### src/rtl/primitive_sequencer_pkg.sv
// Shared opcodes, topology modes and FSM encoding for the triangle-assembly front end.
// Pure declarations: no latency, no backpressure.
package mch3d_pkg;

    localparam logic [1:0] OP_SET_CMD = 2'b00;
    localparam logic [1:0] OP_BEGIN   = 2'b01;
    localparam logic [1:0] OP_END     = 2'b10;

    localparam logic [1:0] MODE_LIST  = 2'd0;
    localparam logic [1:0] MODE_STRIP = 2'd1;
    localparam logic [1:0] MODE_FAN   = 2'd2;

    localparam int VTX_BYTES = 5;

    typedef enum logic [2:0] {
        ST_IDLE,
        ST_CMD,
        ST_COUNT,
        ST_VTX,
        ST_EMIT
    } state_t;

    typedef struct packed {
        logic       due;
        logic [1:0] a;
        logic [1:0] b;
        logic [1:0] c;
    } emit_t;

endpackage

### src/rtl/primitive_sequencer_if.sv
// Host byte stream, vertex-slot write port and triangle request bundle.
// master = host/assembler side, slave = sequencer.
interface primitive_sequencer_if;
    logic [7:0] in_data;
    logic       in_valid;
    logic       in_ready;
    logic       busy;
    logic [1:0] v_sel;
    logic [2:0] v_addr;
    logic [7:0] v_data;
    logic       v_we;
    logic [7:0] command;
    logic [1:0] va_sel;
    logic [1:0] vb_sel;
    logic [1:0] vc_sel;
    logic       write;
    logic       vertices_full;

    modport master (
        output in_data, in_valid, vertices_full,
        input  in_ready, busy, v_sel, v_addr, v_data, v_we,
               command, va_sel, vb_sel, vc_sel, write
    );

    modport slave (
        input  in_data, in_valid, vertices_full,
        output in_ready, busy, v_sel, v_addr, v_data, v_we,
               command, va_sel, vb_sel, vc_sel, write
    );
endinterface

### src/rtl/primitive_sequencer.sv
// Parses command/header/vertex bytes, writes vertex slots one cycle after each byte, requests triangles.
// Triangle request one idle cycle after the final vertex byte; input stalls in EMIT until write fires (write held off by vertices_full).
module primitive_sequencer
    import mch3d_pkg::*;
(
    input  logic                clk,
    input  logic                rst_n,
    primitive_sequencer_if.slave bus
);

    function automatic logic [1:0] slot_of(input logic [1:0] m, input logic [7:0] idx);
        if (m == MODE_FAN)
            return (idx == 8'd0) ? 2'd0 : 2'd1 + 2'((idx - 8'd1) % 8'd3);
        return idx[1:0];
    endfunction

    function automatic emit_t emit_of(input logic [1:0] m, input logic [7:0] idx);
        emit_t e;
        e.due = 1'b0;
        e.a   = slot_of(m, idx - 8'd2);
        e.b   = slot_of(m, idx - 8'd1);
        e.c   = slot_of(m, idx);
        case (m)
            MODE_LIST:  e.due = ((idx % 8'd3) == 8'd2);
            MODE_STRIP: begin
                e.due = (idx >= 8'd2);
                // Odd strip triangles swap the first two corners to keep winding consistent.
                if (idx[0]) begin
                    e.a = slot_of(m, idx - 8'd1);
                    e.b = slot_of(m, idx - 8'd2);
                end
            end
            MODE_FAN: begin
                e.due = (idx >= 8'd2);
                e.a   = 2'd0;
            end
            default: e.due = 1'b0;
        endcase
        return e;
    endfunction

    state_t     state;
    logic [1:0] mode;
    logic [7:0] count;
    logic [7:0] k;
    logic [2:0] b;
    logic       emit_arm;
    logic [7:0] command_q;
    logic [1:0] v_sel_q, va_q, vb_q, vc_q;
    logic [2:0] v_addr_q;
    logic [7:0] v_data_q;
    logic       v_we_q;

    logic  in_ready_w;
    logic  accept;
    logic  write_w;
    logic  last_vtx;
    logic  more_vtx;
    emit_t emit_now;

    assign in_ready_w = (state != ST_EMIT);
    assign accept     = bus.in_valid & in_ready_w;
    // emit_arm stays low for the cycle the final slot byte is being written.
    assign write_w    = (state == ST_EMIT) & emit_arm & ~bus.vertices_full;
    assign last_vtx   = (({1'b0, k} + 9'd1) == {1'b0, count});
    assign more_vtx   = (({1'b0, k} + 9'd1) <  {1'b0, count});
    assign emit_now   = emit_of(mode, k);

    always_ff @(posedge clk or negedge rst_n) begin
        if (!rst_n) begin
            state     <= ST_IDLE;
            mode      <= MODE_LIST;
            count     <= 8'd0;
            k         <= 8'd0;
            b         <= 3'd0;
            emit_arm  <= 1'b0;
            command_q <= 8'd0;
            v_sel_q   <= 2'd0;
            v_addr_q  <= 3'd0;
            v_data_q  <= 8'd0;
            v_we_q    <= 1'b0;
            va_q      <= 2'd0;
            vb_q      <= 2'd0;
            vc_q      <= 2'd0;
        end else begin
            v_we_q <= 1'b0;
            case (state)
                ST_IDLE: begin
                    if (accept) begin
                        case (bus.in_data[7:6])
                            OP_SET_CMD: state <= ST_CMD;
                            OP_BEGIN: begin
                                if (bus.in_data[1:0] != 2'd3) begin
                                    mode  <= bus.in_data[1:0];
                                    state <= ST_COUNT;
                                end
                            end
                            default: state <= ST_IDLE;
                        endcase
                    end
                end
                ST_CMD: begin
                    if (accept) begin
                        command_q <= bus.in_data;
                        state     <= ST_IDLE;
                    end
                end
                ST_COUNT: begin
                    if (accept) begin
                        count <= bus.in_data;
                        k     <= 8'd0;
                        b     <= 3'd0;
                        state <= (bus.in_data == 8'd0) ? ST_IDLE : ST_VTX;
                    end
                end
                ST_VTX: begin
                    if (accept) begin
                        v_we_q   <= 1'b1;
                        v_data_q <= bus.in_data;
                        v_addr_q <= b;
                        v_sel_q  <= slot_of(mode, k);
                        if (b == 3'(VTX_BYTES - 1)) begin
                            if (emit_now.due) begin
                                va_q     <= emit_now.a;
                                vb_q     <= emit_now.b;
                                vc_q     <= emit_now.c;
                                emit_arm <= 1'b0;
                                state    <= ST_EMIT;
                            end else if (last_vtx) begin
                                state <= ST_IDLE;
                            end else begin
                                k <= k + 8'd1;
                                b <= 3'd0;
                            end
                        end else begin
                            b <= b + 3'd1;
                        end
                    end
                end
                ST_EMIT: begin
                    emit_arm <= 1'b1;
                    if (write_w) begin
                        if (more_vtx) begin
                            k     <= k + 8'd1;
                            b     <= 3'd0;
                            state <= ST_VTX;
                        end else begin
                            state <= ST_IDLE;
                        end
                    end
                end
                default: state <= ST_IDLE;
            endcase
        end
    end

    assign bus.in_ready = in_ready_w;
    assign bus.busy     = (state != ST_IDLE);
    assign bus.write    = write_w;
    assign bus.command  = command_q;
    assign bus.v_sel    = v_sel_q;
    assign bus.v_addr   = v_addr_q;
    assign bus.v_data   = v_data_q;
    assign bus.v_we     = v_we_q;
    assign bus.va_sel   = va_q;
    assign bus.vb_sel   = vb_q;
    assign bus.vc_sel   = vc_q;

endmodule
### src/flat_wrapper.sv
// flat-port wrapper written by rule: the top's interface ports become plain ports
module primitive_sequencer_flat import mch3d_pkg::*;
  (clk, rst_n, bus_in_data, bus_in_valid, bus_vertices_full, bus_in_ready, bus_busy, bus_v_sel, bus_v_addr, bus_v_data, bus_v_we, bus_command, bus_va_sel, bus_vb_sel, bus_vc_sel, bus_write);
  primitive_sequencer_if bus_i ();
  input  logic clk;
  input  logic rst_n;
  input wire logic [$bits(bus_i.in_data)-1:0] bus_in_data;
  input wire logic [$bits(bus_i.in_valid)-1:0] bus_in_valid;
  input wire logic [$bits(bus_i.vertices_full)-1:0] bus_vertices_full;
  output wire logic [$bits(bus_i.in_ready)-1:0] bus_in_ready;
  output wire logic [$bits(bus_i.busy)-1:0] bus_busy;
  output wire logic [$bits(bus_i.v_sel)-1:0] bus_v_sel;
  output wire logic [$bits(bus_i.v_addr)-1:0] bus_v_addr;
  output wire logic [$bits(bus_i.v_data)-1:0] bus_v_data;
  output wire logic [$bits(bus_i.v_we)-1:0] bus_v_we;
  output wire logic [$bits(bus_i.command)-1:0] bus_command;
  output wire logic [$bits(bus_i.va_sel)-1:0] bus_va_sel;
  output wire logic [$bits(bus_i.vb_sel)-1:0] bus_vb_sel;
  output wire logic [$bits(bus_i.vc_sel)-1:0] bus_vc_sel;
  output wire logic [$bits(bus_i.write)-1:0] bus_write;
  assign bus_i.in_data = bus_in_data;
  assign bus_i.in_valid = bus_in_valid;
  assign bus_i.vertices_full = bus_vertices_full;
  assign bus_in_ready = bus_i.in_ready;
  assign bus_busy = bus_i.busy;
  assign bus_v_sel = bus_i.v_sel;
  assign bus_v_addr = bus_i.v_addr;
  assign bus_v_data = bus_i.v_data;
  assign bus_v_we = bus_i.v_we;
  assign bus_command = bus_i.command;
  assign bus_va_sel = bus_i.va_sel;
  assign bus_vb_sel = bus_i.vb_sel;
  assign bus_vc_sel = bus_i.vc_sel;
  assign bus_write = bus_i.write;
  primitive_sequencer u_core (.clk(clk), .rst_n(rst_n), .bus(bus_i));
endmodule
### config.mk
export PLATFORM = ihp-sg13g2
export DESIGN_NAME = primitive_sequencer_flat
export DESIGN_NICKNAME = d
export VERILOG_FILES = /design/src/rtl/primitive_sequencer_pkg.sv /design/src/rtl/primitive_sequencer_if.sv /design/src/rtl/primitive_sequencer.sv /design/src/flat_wrapper.sv
export SDC_FILE = /design/constraint.sdc
export NUM_CORES = 1
export LEC_CHECK = 0
export BUFFER_PORTS_ARGS = -buffer_cell sg13g2_buf_2
export CAP_MARGIN = 0
export CORE_ASPECT_RATIO = 1.25
export CORE_MARGIN = 20
export CORE_UTILIZATION = 60
export CTS_CLUSTER_DIAMETER = 40
export DETAILED_ROUTE_END_ITERATION = 8
export PLACE_DENSITY = 0.8
export SLEW_MARGIN = 20
export SYNTH_ARGS = -nofsm -noshare
export SYNTH_HDL_FRONTEND = slang
export SYNTH_SLANG_ARGS = --single-unit
export TNS_END_PERCENT = 50
### constraint.sdc
create_clock -name clk -period 4.25 [get_ports clk]
set_input_delay 0.85 -clock clk [delete_from_list [all_inputs] [get_ports clk]]
set_output_delay 0.85 -clock clk [all_outputs]
set_load 0.1 [all_outputs]
==> impl_metrics.json <==
{
  "route.metal3.wl_um": 5740,
  "ys_ff_latch": 53,
  "setup_violations": 0,
  "r2r_setup_slack_ns": 1.20,
  "io_pins": 43,
  "drc": 0,
  "r2r-start": "u_core.k[4]$_DFFE_PN0P_",
  "gr-total-overflow": 0,
  "outcome": "complete, no violations",
  "crit_start": "u_core.k[4]$_DFFE_PN0P_",
  "cts_root_buffer": "buf_4",
  "fp-row-count": 31,
  "whs_path_depth": 2,
  "first_iter_violations": 279,
  "ys_seq_area_frac": 0.356,
  "layout_common_cells": "dfrbpq_1, o21ai_1, nand2_1",
  "worstSetupStartpointType": "flip-flop",
  "finalSetupTns_ns": 0,
  "final_common_cell": "dfrbpq_1",
  "synth_area_um2": 7300,
  "clock_sinks": 53,
  "multi_input_area_um2": 4120,
  "worstSetupPathType": "reg -> reg",
  "end_kind": "flip-flop",
  "nWellTaps": 0,
  "syn_inst": 506,
  "period_needed_ns": 3.05,
  "ir_drop_uv": 2610,
  "wl_metal4_um": 908,
  "n_fill_cell": 608,
  "cts_made_buffers": 9,
  "drt-metal2-wl_um": 7670,
  "tritoncts": "done",
  "drive_gt1_frac": 0.103,
  "post-route-util": 0.662,
  "timing.fmax_ghz": 0.328,
  "avgViaCountPerCell": 6.97,
  "place_hpwl_um": 11400,
  "tightest_slew_ns": 0.837,
  "drv_fanout": 0,
  "clkLatencyLatePin_ns": 0.24,
  "max_slew_margin": 0.666,
  "fin_cells": 552,
  "grt_pass1_vias": 3737,
  "grt_pass1_wl_um": 23200,
  "fp.dieW_um": 139,
  "gp_congestion": 0.540,
  "hp-class": "reg -> reg",
  "wirelength_um": 14300,
  "timing.critical_path.to": "u_core.bus.va_sel[0]$_DFFE_PN0P_",
  "synth_area_per_cell_um2": 14.4,
  "wl_per_cell_um": 26.0,
  "cts_hold_buf": 0,
  "highest_layer": "Metal5",
  "fin_nets": 563,
  "port_buffers": 42,
  "vias": 3849,
  "core_um2": 11500,
  "finClkSkew_ns": 0.00529,
  "r2r_end": "u_core.bus.va_sel[0]$_DFFE_PN0P_",
  "grt_max_degree": 9,
  "diodes": 0,
  "ys_types": 35,
  "seq_area_um2": 2600,
  "worst-path-max-fanout": 8,
  "cts_setup_buffers": 0,
  "dp_cells": 540,
  "ant_nets": 0,
  "ys.warnings.count": 1,
  "rsz0062_at_grt": "no",
  "slew_violations": 0,
  "crit_required_ns": 4.37,
  "dpl_cell_area_um2": 7490,
  "leakage_nw": 276,
  "cts_resized": 0,
  "die_area_um2": 22600,
  "finalCritPeriodShare": 0.718,
  "cts_buffer_depth": 2,
  "drv_cap": 0,
  "hold_viol": 0,
  "clk_pin_slew_ns": 0.05,
  "htreeDepth": 3,
  "die_height_um": 163,
  "first_pass_iters": 5,
  "grt_use_total": 0.0879,
  "r2r_cells": 12,
  "synth_fp_nets": 518,
  "final_area_um2": 7640,
  "antenna_found_initial": 0,
  "powerDensity_nw_per_um2": 288,
  "initial_utilization": 0.633,
  "worstPathArrival_ns": 3.17,
  "area_growth_pct": 4.68
}
## state kept, by name, summed over array words and instances, names as in the netlist
signal              cells
u_core.bus.v_we         1
u_core.k                8
u_core.bus.v_addr       3
u_core.count            8
u_core.bus.v_sel        2
u_core.state            3
u_core.bus.command      8
u_core.bus.vc_sel       2
u_core.mode             2
u_core.bus.v_data       8
u_core.bus.vb_sel       2
u_core.b                3
u_core.bus.va_sel       2
u_core.emit_arm         1
## Yosys cell counts
master,instances,share of area
a21o_1,15,0.026
a21oi_1,30,0.037
a21oi_2,1,0.0020
a221oi_1,17,0.034
a22oi_1,12,0.018
and2_1,14,0.017
and3_1,5,0.0087
and4_1,5,0.0099
buf_1,29,0.029
buf_16,1,0.0062
buf_2,11,0.014
buf_4,3,0.0060
buf_8,3,0.0097
dfrbpq_1,53,0.36
inv_1,19,0.014
inv_2,1,0.00099
mux2_1,44,0.11
nand2_1,46,0.046
nand2_2,1,0.0015
nand2b_1,12,0.015
nand3_1,16,0.020
nand3b_1,2,0.0035
nand4_1,7,0.010
nor2_1,44,0.044
nor2_2,1,0.0015
nor2b_1,14,0.017
nor3_1,13,0.016
nor4_1,8,0.012
nor4_2,2,0.0060
o21ai_1,49,0.061
or2_1,9,0.011
or3_1,3,0.0052
or4_1,4,0.0080
xnor2_1,9,0.018
xor2_1,3,0.0060
## routing by layer
metal	GRT usage	up-vias
Metal2	0.236	1767
Metal4	0.0104	7
Metal5	0	-
Metal3	0.122	158
Metal1	-	1917
## worst min-delay path by stage
| stage | slack, ns | from | end |
|---|---|---|---|
| floorplan | 0.28 | u_core.emit_arm$_DFFE_PN0P_ | u_core.emit_arm$_DFFE_PN0P_ |
| global placement | 0.29 | u_core.emit_arm$_DFFE_PN0P_ | u_core.emit_arm$_DFFE_PN0P_ |
| detailed placement | 0.30 | u_core.emit_arm$_DFFE_PN0P_ | u_core.emit_arm$_DFFE_PN0P_ |
| CTS | 0.31 | u_core.emit_arm$_DFFE_PN0P_ | u_core.emit_arm$_DFFE_PN0P_ |
| global route | 0.33 | u_core.bus.command[7]$_DFFE_PN0P_ | u_core.bus.command[7]$_DFFE_PN0P_ |
| finish | 0.31 | u_core.emit_arm$_DFFE_PN0P_ | u_core.emit_arm$_DFFE_PN0P_ |
## worst max-delay path: stages (launching register included)
cell and delay [ns]:
dfrbpq_1 0.22, buf_1 0.15, buf_1 0.15, nand3b_1 0.09, o21ai_1 0.06, a221oi_1 0.45
nand2_2 0.20, or4_1 0.25, a22oi_1 0.15, a21o_1 0.18, a21oi_1 0.08, nor4_1 0.65
mux2_1 0.29
## through the flow
step | power, mW | hold slack (ns) | setup slack (ns)
final | 2.20 | 0.314 | 1.20
after floorplan | 1.82 | 0.279 | 1.47
after global placement | 1.98 | 0.292 | 1.39
after CTS | 2.20 | 0.313 | 1.25
after detailed placement | 2.01 | 0.298 | 1.26
after global routing | 2.29 | 0.329 | 0.900
## cell families (layout without fill, tap and decap cells)
group / after synthesis / after routing / synth area share
buffers and inverters: 67 / 113 / 0.0796
XOR/XNOR: 12 / 12 / 0.0239
AND/OR/NAND/NOR: 206 / 206 / 0.253
flip-flops: 53 / 53 / 0.356
AO/OA/AOI/OAI: 124 / 124 / 0.178
multiplexers: 44 / 44 / 0.109
## cell type report
type	instances	share of cell area
Clock inverter	3	0.00214
Timing Repair Buffer	81	0.0870
Sequential cell	53	0.340
Multi-Input combinational cell	386	0.539
Inverter	20	0.0145
Clock buffer	9	0.0171
## power by group
group / total (mW) / switching [mW] / internal, mW
combinational: 0.993 / 0.692 / 0.302
sequential: 1.01 / 0.0897 / 0.925
clock: 0.189 / 0.109 / 0.0803
total: 2.20 / 0.890 / 1.31
No activity file was read; power rests on OpenSTA's default activity.
